<file path="config.mk">
export PLATFORM = asap7
export DESIGN_NAME = mdio_master
export DESIGN_NICKNAME = d
export VERILOG_FILES = /design/src/rtl/mdio_master.sv
export SDC_FILE = /design/constraint.sdc
export NUM_CORES = 1
export LEC_CHECK = 0
export BUFFER_PORTS_ARGS = -buffer_cell BUFx2_ASAP7_75t_R
export CORE_MARGIN = 3
export CORE_UTILIZATION = 50
export CORNER = BC
export DETAILED_ROUTE_END_ITERATION = 7
export GPL_ROUTABILITY_DRIVEN = 1
export PLACE_DENSITY = 0.72
export SLEW_MARGIN = 10
export SYNTH_ARGS = -nofsm -noshare
export SYNTH_HDL_FRONTEND = slang
export SYNTH_SLANG_ARGS = --single-unit
</file>
<file path="constraint.sdc">
# times in ps, capacitances in fF
create_clock -name clk -period 236 [get_ports clk]
set_input_delay 11.8 -clock clk [delete_from_list [all_inputs] [get_ports clk]]
set_output_delay 11.8 -clock clk [all_outputs]
set_load 5 [all_outputs]
</file>
<file path="src/rtl/mdio_master.sv">
// Clause-22 MDIO management master: divides clk down to MDC and serialises one read or
// write frame per accepted command, returning read data and a turnaround error flag.
module mdio_master #(
    parameter int MDC_DIV = 10,
    parameter int PRE_LEN = 32
) (
    input  logic        clk,
    input  logic        reset,
    input  logic        cmd_valid,
    output logic        cmd_ready,
    input  logic        cmd_write,
    input  logic [4:0]  cmd_phy_addr,
    input  logic [4:0]  cmd_reg_addr,
    input  logic [15:0] cmd_wdata,
    output logic        cmd_done,
    output logic [15:0] rd_data,
    output logic        rd_err,
    output logic        busy,
    output logic        mdc,
    output logic        mdio_out,
    output logic        mdio_oe,
    input  logic        mdio_in
);
    localparam int CNT_W = $clog2(2 * MDC_DIV);
    localparam logic [CNT_W-1:0] RISE_AT  = CNT_W'(MDC_DIV - 1);
    localparam logic [CNT_W-1:0] END_AT   = CNT_W'(2 * MDC_DIV - 1);
    localparam logic [5:0]       PRE_LAST = (PRE_LEN > 0) ? 6'(PRE_LEN - 1) : 6'd0;

    typedef enum logic [2:0] {S_IDLE, S_PRE, S_HDR, S_TA, S_DATA, S_DONE} state_t;

    state_t           state, state_nxt;
    logic [5:0]       bit_cnt, bit_nxt;
    logic [CNT_W-1:0] ph_cnt, ph_nxt;
    logic             mdc_nxt, out_nxt, oe_nxt;
    logic [15:0]      rd_data_nxt;
    logic             rd_err_nxt;
    logic [31:0]      frame_sr, frame_nxt;
    logic             wr_q, wr_nxt;
    logic [15:0]      rd_sr, rd_sr_nxt;
    logic             ta_err, ta_err_nxt;
    logic             active, rise, bit_end;

    assign active    = (state == S_PRE) || (state == S_HDR) || (state == S_TA) || (state == S_DATA);
    assign rise      = active && (ph_cnt == RISE_AT);
    assign bit_end   = active && (ph_cnt == END_AT);
    assign cmd_ready = (state == S_IDLE);
    assign busy      = (state != S_IDLE);
    assign cmd_done  = (state == S_DONE);

    always_comb begin
        state_nxt   = state;
        bit_nxt     = bit_cnt;
        ph_nxt      = '0;
        mdc_nxt     = 1'b0;
        out_nxt     = mdio_out;
        oe_nxt      = mdio_oe;
        frame_nxt   = frame_sr;
        wr_nxt      = wr_q;
        rd_sr_nxt   = rd_sr;
        ta_err_nxt  = ta_err;
        rd_data_nxt = rd_data;
        rd_err_nxt  = rd_err;

        if (active) begin
            ph_nxt  = bit_end ? '0 : ph_cnt + CNT_W'(1);
            mdc_nxt = rise | (mdc & ~bit_end);
        end
        if (rise && (state == S_TA) && (bit_cnt == 6'd0))
            ta_err_nxt = mdio_in;
        if (rise && (state == S_DATA))
            rd_sr_nxt = {rd_sr[14:0], mdio_in};

        case (state)
            S_IDLE: begin
                if (cmd_valid) begin
                    wr_nxt    = cmd_write;
                    frame_nxt = {2'b01, (cmd_write ? 2'b01 : 2'b10), cmd_phy_addr, cmd_reg_addr,
                                 2'b10, (cmd_write ? cmd_wdata : 16'hFFFF)};
                    if (PRE_LEN > 0) begin
                        state_nxt = S_PRE;
                        bit_nxt   = PRE_LAST;
                    end else begin
                        state_nxt = S_HDR;
                        bit_nxt   = 6'd13;
                    end
                end
            end
            S_DONE: state_nxt = S_IDLE;
            default: begin
                if (bit_end) begin
                    // Preamble bits come from the constant '1', everything after from frame_sr
                    if (state != S_PRE)
                        frame_nxt = {frame_sr[30:0], 1'b0};
                    if (bit_cnt != 6'd0) begin
                        bit_nxt = bit_cnt - 6'd1;
                    end else begin
                        case (state)
                            S_PRE:   begin state_nxt = S_HDR;  bit_nxt = 6'd13; end
                            S_HDR:   begin state_nxt = S_TA;   bit_nxt = 6'd1;  end
                            S_TA:    begin state_nxt = S_DATA; bit_nxt = 6'd15; end
                            default: begin
                                state_nxt = S_DONE;
                                if (!wr_q)
                                    rd_data_nxt = rd_sr;
                                rd_err_nxt = !wr_q && ta_err;
                            end
                        endcase
                    end
                end
            end
        endcase

        // Pin drive only changes at bit boundaries, giving MDC_DIV clks of setup/hold
        if (((state == S_IDLE) && cmd_valid) || bit_end) begin
            case (state_nxt)
                S_PRE:        begin out_nxt = 1'b1;          oe_nxt = 1'b1;   end
                S_HDR:        begin out_nxt = frame_nxt[31]; oe_nxt = 1'b1;   end
                S_TA, S_DATA: begin out_nxt = frame_nxt[31]; oe_nxt = wr_nxt; end
                default:      begin out_nxt = 1'b1;          oe_nxt = 1'b0;   end
            endcase
        end
    end

    always_ff @(posedge clk) begin
        if (!reset) begin
            state    <= S_IDLE;
            bit_cnt  <= '0;
            ph_cnt   <= '0;
            mdc      <= 1'b0;
            mdio_out <= 1'b1;
            mdio_oe  <= 1'b0;
            rd_data  <= '0;
            rd_err   <= 1'b0;
        end else begin
            state    <= state_nxt;
            bit_cnt  <= bit_nxt;
            ph_cnt   <= ph_nxt;
            mdc      <= mdc_nxt;
            mdio_out <= out_nxt;
            mdio_oe  <= oe_nxt;
            rd_data  <= rd_data_nxt;
            rd_err   <= rd_err_nxt;
        end
    end

    // Frame/shift data is fully reloaded or refilled each frame, so it carries no reset
    always_ff @(posedge clk) begin
        frame_sr <= frame_nxt;
        wr_q     <= wr_nxt;
        rd_sr    <= rd_sr_nxt;
        ta_err   <= ta_err_nxt;
    end

endmodule

</file>
Word-level counts from Yosys, hierarchy flattened

Index checks and enable logic that the tools add are counted.

Output and inout port bits: 23
Flip-flop bits (word level): 84
Input port bits: 31

Reduce and logical (&&, ||, !) cells: 30
Multiplexer cells: 20
Add/subtract/negate cells: 2
Eq/ne operators: 13
Bitwise logic cells: 10

Operators by type and width:

| kind                | number |
|---|---|
| $mux 32             | 3 |
| $pmux 32 s2         | 1 |
| $mux 6              | 3 |
| $pmux 6 s3          | 1 |
| $mux 16             | 1 |
| $eq 3x2->1 const B  | 4 |
| $pmux 6 s2          | 1 |
| $reduce_and 4->1    | 3 |
| $eq 3x3->1 const B  | 3 |
| $mux 3              | 3 |
| $pmux 3 s3          | 1 |
| $reduce_or 3->1     | 3 |
| $not 1->1           | 8 |
| $logic_and 1x1->1   | 7 |
| $eq 3x1->1 const B  | 2 |
| $logic_not 6->1     | 1 |
| $pmux 3 s2          | 1 |
| $reduce_bool 6->1   | 1 |
| $reduce_or 2->1     | 3 |
| $sub 6x1->6 const B | 1 |
| $add 5x1->5 const B | 1 |
| $eq 5x4->1 const B  | 1 |
| $eq 5x5->1 const B  | 1 |
| $reduce_and 5->1    | 1 |
| 14 further kinds    | 20 |

Depth between registers and ports, before layout

Gate-level depths: netlist of run 1.

Depth in word-level cells: 10
Gate-level depth with buffers: 8
Mapped depth without buffers: 6

Worst setup path before layout of run 1

OpenSTA, ideal clock, no wires.

Kind: flip-flop to flip-flop
Start point: register ph_cnt[3]
End point: register rd_data[4]
Path buffers: 1
Path slack: 8.6 ps
Library setup time: 15.2 ps
Cell stages (with the launch flop): 8
Period minus slack after synthesis: 227.4 ps
Arrival time: 212.2 ps
Cell sequence: DFFHQNx1 INVx1 OR5x1 AO21x2 OR4x2 BUFx4f NAND2x1 OA211x2

Cells in the longest elaborated chain, start to end: 3

Ends and longest elaborated chain:

| item                              | line | source |
|---|---|---|
| start, declared                   | 33   | `logic [CNT_W-1:0] ph_cnt, ph_nxt;` |
| start signal, assigned            | 137  | `ph_cnt <= ph_nxt;` |
| $eq 5x5->1                        | 45   | `assign bit_end = active && (ph_cnt == END_AT);` |
| $logic_and 1x1->1                 | 45   |  |
| $reduce_and 5->1 (no source line) | n/a  |  |
| end signal, assigned              | 141  | `rd_data <= rd_data_nxt;` |
| end, declared                     | 16   | `output logic [15:0] rd_data,` |

Every way passes these cells.
A chain may end at the register's enable or synchronous reset.

Final worst setup path of run 1

Start point: register ph_cnt[2]
End point: register rd_data[9]

Same word-level chain as after synthesis.

==> impl_metrics.env, run 1 <==
export IMPL_crit_chain="INVx1 > OR5x2 > AO21x2 > OR4x2 > BUFx3 > NAND2x1 > OA211x2"
export IMPL_p_per_area_nw_per_um2=17700
export IMPL_die_area_sq_um=273
export IMPL_cts_sinks=84
export IMPL_drt_iter0_drc=137
export IMPL_synth_top_area_share_pct=44.1
export IMPL_coreArea_sq_um=107
export IMPL_h_tree_depth=3
export IMPL_postRouteAntennaNets=0
export IMPL_finClkSkew_ps=3.96
export IMPL_use_m4_pct=1.70
export IMPL_clockRootBuffer="BUFx2"
export IMPL_setup_tns_ps=0
export IMPL_drive_gt1_share_pct=45.0
export IMPL_syn_nets=452
export IMPL_first_pass_iters=3
export IMPL_final_core_util_pct=62.3
export IMPL_drc=0
export IMPL_pwr_share_seq_pct=53.3
export IMPL_pwr_share_clk_pct=30.8
export IMPL_drv_slew=0
export IMPL_cts_setup_buffers=0
export IMPL_port_buffers=53
export IMPL_cp_top_family="simple AND/OR/NAND/NOR gates"
export IMPL_die_h_microns=16.5
export IMPL_fin_hold_ws_ps=2.55
export IMPL_m2_usage_pct=9.92
export IMPL_combPwrFrac_pct=15.9
export IMPL_tightest_slew_ps=85.9
export IMPL_die_w_microns=16.5
export IMPL_grt_max_degree=33
export IMPL_async_flop_share_pct=0
export IMPL_end_kind="flop"
export IMPL_wl_per_cell_microns=1.88
export IMPL_grt_busiest_layer="M2"
export IMPL_diodes=0
export IMPL_grt_pass1_vias=3903
export IMPL_final_cell_mix="BUFx2 (117), DFFHQNx1 (84), INVx1 (75)"
export IMPL_required_ps=276
export IMPL_final_common_cell="BUFx2"
export IMPL_critPathMaxStageDelay_ps=48
export IMPL_gr_total_overflow=0
export IMPL_swShare_pct=25.8
export IMPL_power_switching_uw=306
export IMPL_num_rows=38
export IMPL_peakVddDrop_mv=8.45
export IMPL_worst_path_max_fanout=11
export IMPL_hp_class="input pin to flop"
export IMPL_post_synth_top_area_cell="DFFHQNx1"
export IMPL_cts_buffer_depth=2
export IMPL_cts_tree="done"
export IMPL_rsz0062_at_grt="no"
export IMPL_grt_pass1_wl_microns=1770
export IMPL_worstSetupPathType="flop to flop"
export IMPL_hpwl_microns=800
export IMPL_initial_core_util_pct=51.6
export IMPL_slew_headroom_pct=73.2
export IMPL_period_minus_slack_ps=229
export IMPL_ys_warn_count=1
export IMPL_pin_count=54
export IMPL_synth_cell_types=32
export IMPL_track_usage_pct=4.85
export IMPL_fin_nets=561
export IMPL_fmax_mhz=4370
export IMPL_netlist_top_cells_area="DFFHQNx1 (44%), OA211x2 (8.2%), INVx1 (5.9%)"
export IMPL_synthCells=421
export IMPL_setup_viol=0
export IMPL_cp_num_buf_inv=2
export IMPL_grt_use_m3_pct=9.45
export IMPL_mappedNetlistArea_sq_um=55.5
export IMPL_timing_final_crit_share_pct=97.1
export IMPL_synthFlopType="DFFHQNx1"
export IMPL_syn_avg_cell_area_sq_um=0.132
export IMPL_vias=4116
export IMPL_routed_via_density=6.74
export IMPL_drv_cap=0
export IMPL_clk_pin_slew_worst_paths_ps=29
export IMPL_stdcell_count=611
export IMPL_drt_total_wl_microns=1150
export IMPL_yosysSeqAreaShare_pct=44.1
export IMPL_status="finished, final reports clean"
export IMPL_ys_seq_elements=84
export IMPL_cp_arrival_ps=269
export IMPL_cts_made_buffers=9
export IMPL_syn_to_final_growth_pct=20.7
export IMPL_cp_slowest_cell="OR5x2"
export IMPL_p_leak_uw=0.0420
export IMPL_internal_power_uw=878
export IMPL_routabilityCongestion=0.523
export IMPL_hold_viol=0
export IMPL_crit_path_start_kind="flop"
export IMPL_dpl_cell_count=539
export IMPL_clk_latency_ps=49
## timing repair
action / in CTS / in global routing
endpoints found under the setup margin: 0 / 28
hold endpoints to repair: 32 / 11
resized for setup: 0 / 1
hold buffers: 44 / 11
## power by group through the flow
stage | Clock, uW | Combinational (uW) | Sequential (uW)
final | 364 | 188 | 631
after global routing | 384 | 195 | 634
after CTS | 367 | 182 | 631
after detailed placement | 0 | 167 | 652
after global placement | 0 | 165 | 651
after floorplan | 0 | 143 | 647
## cells by family after synthesis
logic type	Yosys count	share of synthesized area, %
AOI/OAI and AO/OA	153	31.7
buffers and inverters	103	9.91
DFF	84	44.1
and+or+nand+nor	77	13.1
xor gates and xnor gates	4	1.16
## path summary, 6_finish.rpt
path | start | end | slack (ps) | cells past startpoint
setup reg to reg | ph_cnt[2] | rd_data[9] | 7 | 7
hold / removal | cmd_wdata[5] | frame_sr[5] | 3 | 5
hold reg to reg | frame_sr[2] | frame_sr[2] | 36 | 1
setup / recovery | ph_cnt[2] | rd_data[9] | 7 | 7
## flip-flops by register name, summed over array words and instances, names as in the netlist
signal    cells
ph_cnt        5
wr_q          1
bit_cnt       6
frame_sr     32
mdio_oe       1
rd_data      16
mdio_out      1
ta_err        1
mdc           1
state         3
rd_err        1
rd_sr        16
## per-layer routing
| metal | part of all wire, % | wire length [microns] |
|---|---|---|
| M7 | 0 | 0 |
| M6 | 0 | 0 |
| M5 | 6.2 | 71 |
| M4 | 6.5 | 75 |
| M3 | 49 | 558 |
| M2 | 39 | 443 |
## per-stage QoR
| step | setup slack [ps] | total power [uW] | cell area [sq um] |
|---|---|---|---|
| floorplan | 8.64 | 790 | 55.5 |
| CTS | 7.24 | 1180 | 66.0 |
| global placement | 12.1 | 816 | 61.0 |
| detailed placement | 7.87 | 818 | 61.0 |
| global route | 1.36 | 1210 | 67.0 |
| finish | 6.96 | 1180 | 67.0 |
## Yosys cell counts (2+ instances only)
library cell   n
DFFHQNx1      84
AND2x2        10
AND3x1        15
XOR2x2         2
NAND3x1        2
AND5x1         3
AOI21x1       22
AND4x1         7
NAND2x1       26
OA222x2       12
OA211x2       39
XNOR2x2        2
INVx1         75
OA21x2        28
OR3x1          5
BUFx3          4
AOI211x1       2
OR5x1          2
AO21x1        30
NOR2x1         3
OAI21x1       16
BUFx2         22
## layout make-up
| cell class | instances | area, sq um |
|---|---|---|
| Tap cell | 76 | 2.22 |
| Clock inverter | 1 | 0.0729 |
| Clock buffer | 15 | 1.79 |
| Sequential cell | 84 | 24.5 |
| Inverter | 75 | 3.28 |
| Timing Repair Buffer | 125 | 9.48 |
| Fill cell | 547 | 40.5 |
| Multi-Input combinational cell | 235 | 25.6 |
## worst reg2reg max path, stage delays in order (launching register included)
cell	delay (ps)
DFFHQNx1	48
INVx1	11
OR5x2	48
AO21x2	25
OR4x2	34
BUFx3	23
NAND2x1	12
OA211x2	20
Power figures use the tool's default switching activity.
==> run 2, diff against run 1 <==
--- a/config.mk
+++ b/config.mk
@@ -7,11 +7,10 @@
 export LEC_CHECK = 0
 export BUFFER_PORTS_ARGS = -buffer_cell BUFx2_ASAP7_75t_R
 export CORE_MARGIN = 3
-export CORE_UTILIZATION = 50
+export CORE_UTILIZATION = 40
 export CORNER = BC
 export DETAILED_ROUTE_END_ITERATION = 7
 export GPL_ROUTABILITY_DRIVEN = 1
-export PLACE_DENSITY = 0.72
 export SLEW_MARGIN = 10
 export SYNTH_ARGS = -nofsm -noshare
 export SYNTH_HDL_FRONTEND = slang
==> run 2 against run 1 <==
Register-to-register slack got worse by 3 ps; clock skew is 0.90 ps lower; count of clock-buffer cells in the layout shrank 1; via count is 2.4% lower; flip-flop and latch count did not move; worst setup slack got worse by 2.7 ps; sequential power about the same; highest routed layer unchanged; first-iteration DRC count grew 17%; sequential share of layout area is 0.064 points lower; total power rose by 9.0%; global-route usage down 0.58 points.
==> impl_metrics.env, run 2 (synthesis results as in run 1) <==
export IMPL_grt_max_degree=33
export IMPL_drt_m2_wl_microns=476
export IMPL_period_minus_slack_ps=232
export IMPL_die_area_sq_um=316
export IMPL_cts_made_buffers=9
export IMPL_fin_hold_ws_ps=2.13
export IMPL_drt_iter0_drc=160
export IMPL_r2r_end="rd_data[9]"
export IMPL_routabilityCongestion=0.513
export IMPL_reg2reg_depth=7
export IMPL_hp_class="input pin to flop"
export IMPL_crit_path_start_kind="flop"
export IMPL_vias=4019
export IMPL_grt_pass1_wl_microns=1790
export IMPL_r2r_start="ph_cnt[3]"
export IMPL_setup_viol=0
export IMPL_drt_total_wl_microns=1110
export IMPL_fin_nets=548
export IMPL_drive_gt1_share_pct=43.5
export IMPL_num_rows=42
export IMPL_h_tree_depth=3
export IMPL_routed_via_density=6.63
export IMPL_cts_sinks=84
export IMPL_largest_register="frame_sr"
export IMPL_syn_to_final_growth_pct=20.9
export IMPL_port_buffers=53
export IMPL_setup_tns_ps=0
export IMPL_rrSetupSlack_ps=4
export IMPL_clk_pin_slew_worst_paths_ps=20
export IMPL_drc=0
export IMPL_power_uw=1290
export IMPL_crit_chain="INVx1 > OR5x1 > AO21x2 > OR4x2 > BUFx6f > NAND2x1 > OA211x2"
export IMPL_whs_path_depth=4
export IMPL_m3_wirelength_microns=489
export IMPL_initial_core_util_pct=41.8
export IMPL_coreArea_sq_um=133
export IMPL_die_h_microns=17.8
export IMPL_layout_setup_ws_ps=4.29
export IMPL_reg_top3="frame_sr (32), rd_data (16), rd_sr (16)"
export IMPL_tightest_slew_ps=143
export IMPL_drv_slew=0
export IMPL_finClkSkew_ps=3.06
export IMPL_fmax_mhz=4320
export IMPL_postRouteAntennaNets=0
export IMPL_required_ps=276
export IMPL_hpwl_microns=779
export IMPL_worst_path_max_fanout=32
export IMPL_clockRootBuffer="BUFx4"
export IMPL_clk_latency_ps=48
export IMPL_grt_pass1_vias=3634
export IMPL_hold_viol=0
export IMPL_final_common_cell="BUFx2"
export IMPL_p_leak_uw=0.0423
export IMPL_critPathMaxStageDelay_ps=47
export IMPL_cts_tree="done"
export IMPL_cp_arrival_ps=272
export IMPL_drv_cap=0
export IMPL_status="finished, final reports clean"
export IMPL_first_pass_iters=4
export IMPL_pre_cts_slack_ps=3.11
export IMPL_pin_count=54
export IMPL_hold_start="mdio_in"
export IMPL_peakVddDrop_mv=6.88
export IMPL_cts_buffer_depth=2
export IMPL_cp_slowest_cell="OR5x1"
export IMPL_wl_m4_microns=89
export IMPL_track_usage_pct=4.26
export IMPL_slew_headroom_pct=55.2
export IMPL_rsz0062_at_grt="no"
export IMPL_wl_per_cell_microns=1.84
export IMPL_die_w_microns=17.8
export IMPL_timing_final_crit_share_pct=98.2
export IMPL_gr_total_overflow=0
export IMPL_final_cell_mix="BUFx2 (96), DFFHQNx1 (84), INVx1 (75)"
export IMPL_end_kind="flop"
export IMPL_diodes=0
export IMPL_hold_path_end="ta_err"
export IMPL_cts_repair_resized=0
export IMPL_worstSetupPathType="flop to flop"
export IMPL_p_per_area_nw_per_um2=19200
export IMPL_largest_reg_flops=32
-- run 2: cell types whose count changed in the layout (fill, tap and decap cells not counted), sizes merged --
cell,previous run,this run
BUF,140,126
INV,76,77
-- run 2: per-layer routing --
metal | global-route usage (%) | vias to the layer above | part of all wire [%]
M4 | 1.85 | 51 | 8.0
M2 | 9.75 | 2160 | 43
M6 | 0 | 0 | 0
M1 | - | 1646 | -
M3 | 7.30 | 162 | 44
M7 | 0 | - | 0
M5 | 2.08 | 0 | 5.3
-- run 2: power by group --
| part | internal (uW) | switching (uW) | total (uW) |
|---|---|---|---|
| Combinational | 97.5 | 86.6 | 184 |
| Clock | 281 | 195 | 476 |
| Sequential | 600 | 31.0 | 631 |
| Total | 978 | 313 | 1290 |
-- run 2: critical path, delay by kind of cell (launching register included) --
| family | cells | cell delay (ps) |
|---|---|---|
| AND/OR/NAND/NOR | 3 | 93 |
| AO/OA/AOI/OAI | 2 | 47 |
| flip-flops | 1 | 42 |
| buffers and inverters | 2 | 29 |
-- run 2: layout make-up --
class                      instances  area (sq um)
timing repair buffer             112          8.65
tap                               84          2.45
clock buffer                      14          2.42
clock inverter                     2         0.175
multi-input combinational        235          25.6
inverter                          75          3.28
fill                             677          65.8
sequential                        84          24.5
-- run 2: per-stage QoR --
| stage | util [%] | cell area (sq um) | std cells |
|---|---|---|---|
| after floorplan | - | 55.5 | 421 |
| after global placement | 46.1 | 61.2 | 546 |
| after detailed placement | 46.1 | 61.2 | 546 |
| after CTS | 50.3 | 66.9 | 604 |
| after global routing | 50.5 | 67.1 | 606 |
| final | 50.5 | 67.1 | 606 |
-- run 2: how the worst max path moves through the flow --
stage | from | endpoint | cells past startpoint
after floorplan | ph_cnt[3] | rd_data[4] | 7
after global placement | ph_cnt[2] | rd_data[12] | 7
after detailed placement | ph_cnt[2] | rd_data[11] | 7
after CTS | ph_cnt[2] | rd_data[9] | 7
after global routing | ph_cnt[2] | rd_data[9] | 7
final | ph_cnt[3] | rd_data[9] | 7
-- run 2: what timing repair did --
| item | 4_1_cts | 5_1_grt |
|---|---|---|
| hold buffers | 42 | 0 |
| endpoints found under the hold margin | 31 | 0 |
| setup buffers | 0 | 1 |
| endpoints found under the setup margin | 0 | 28 |
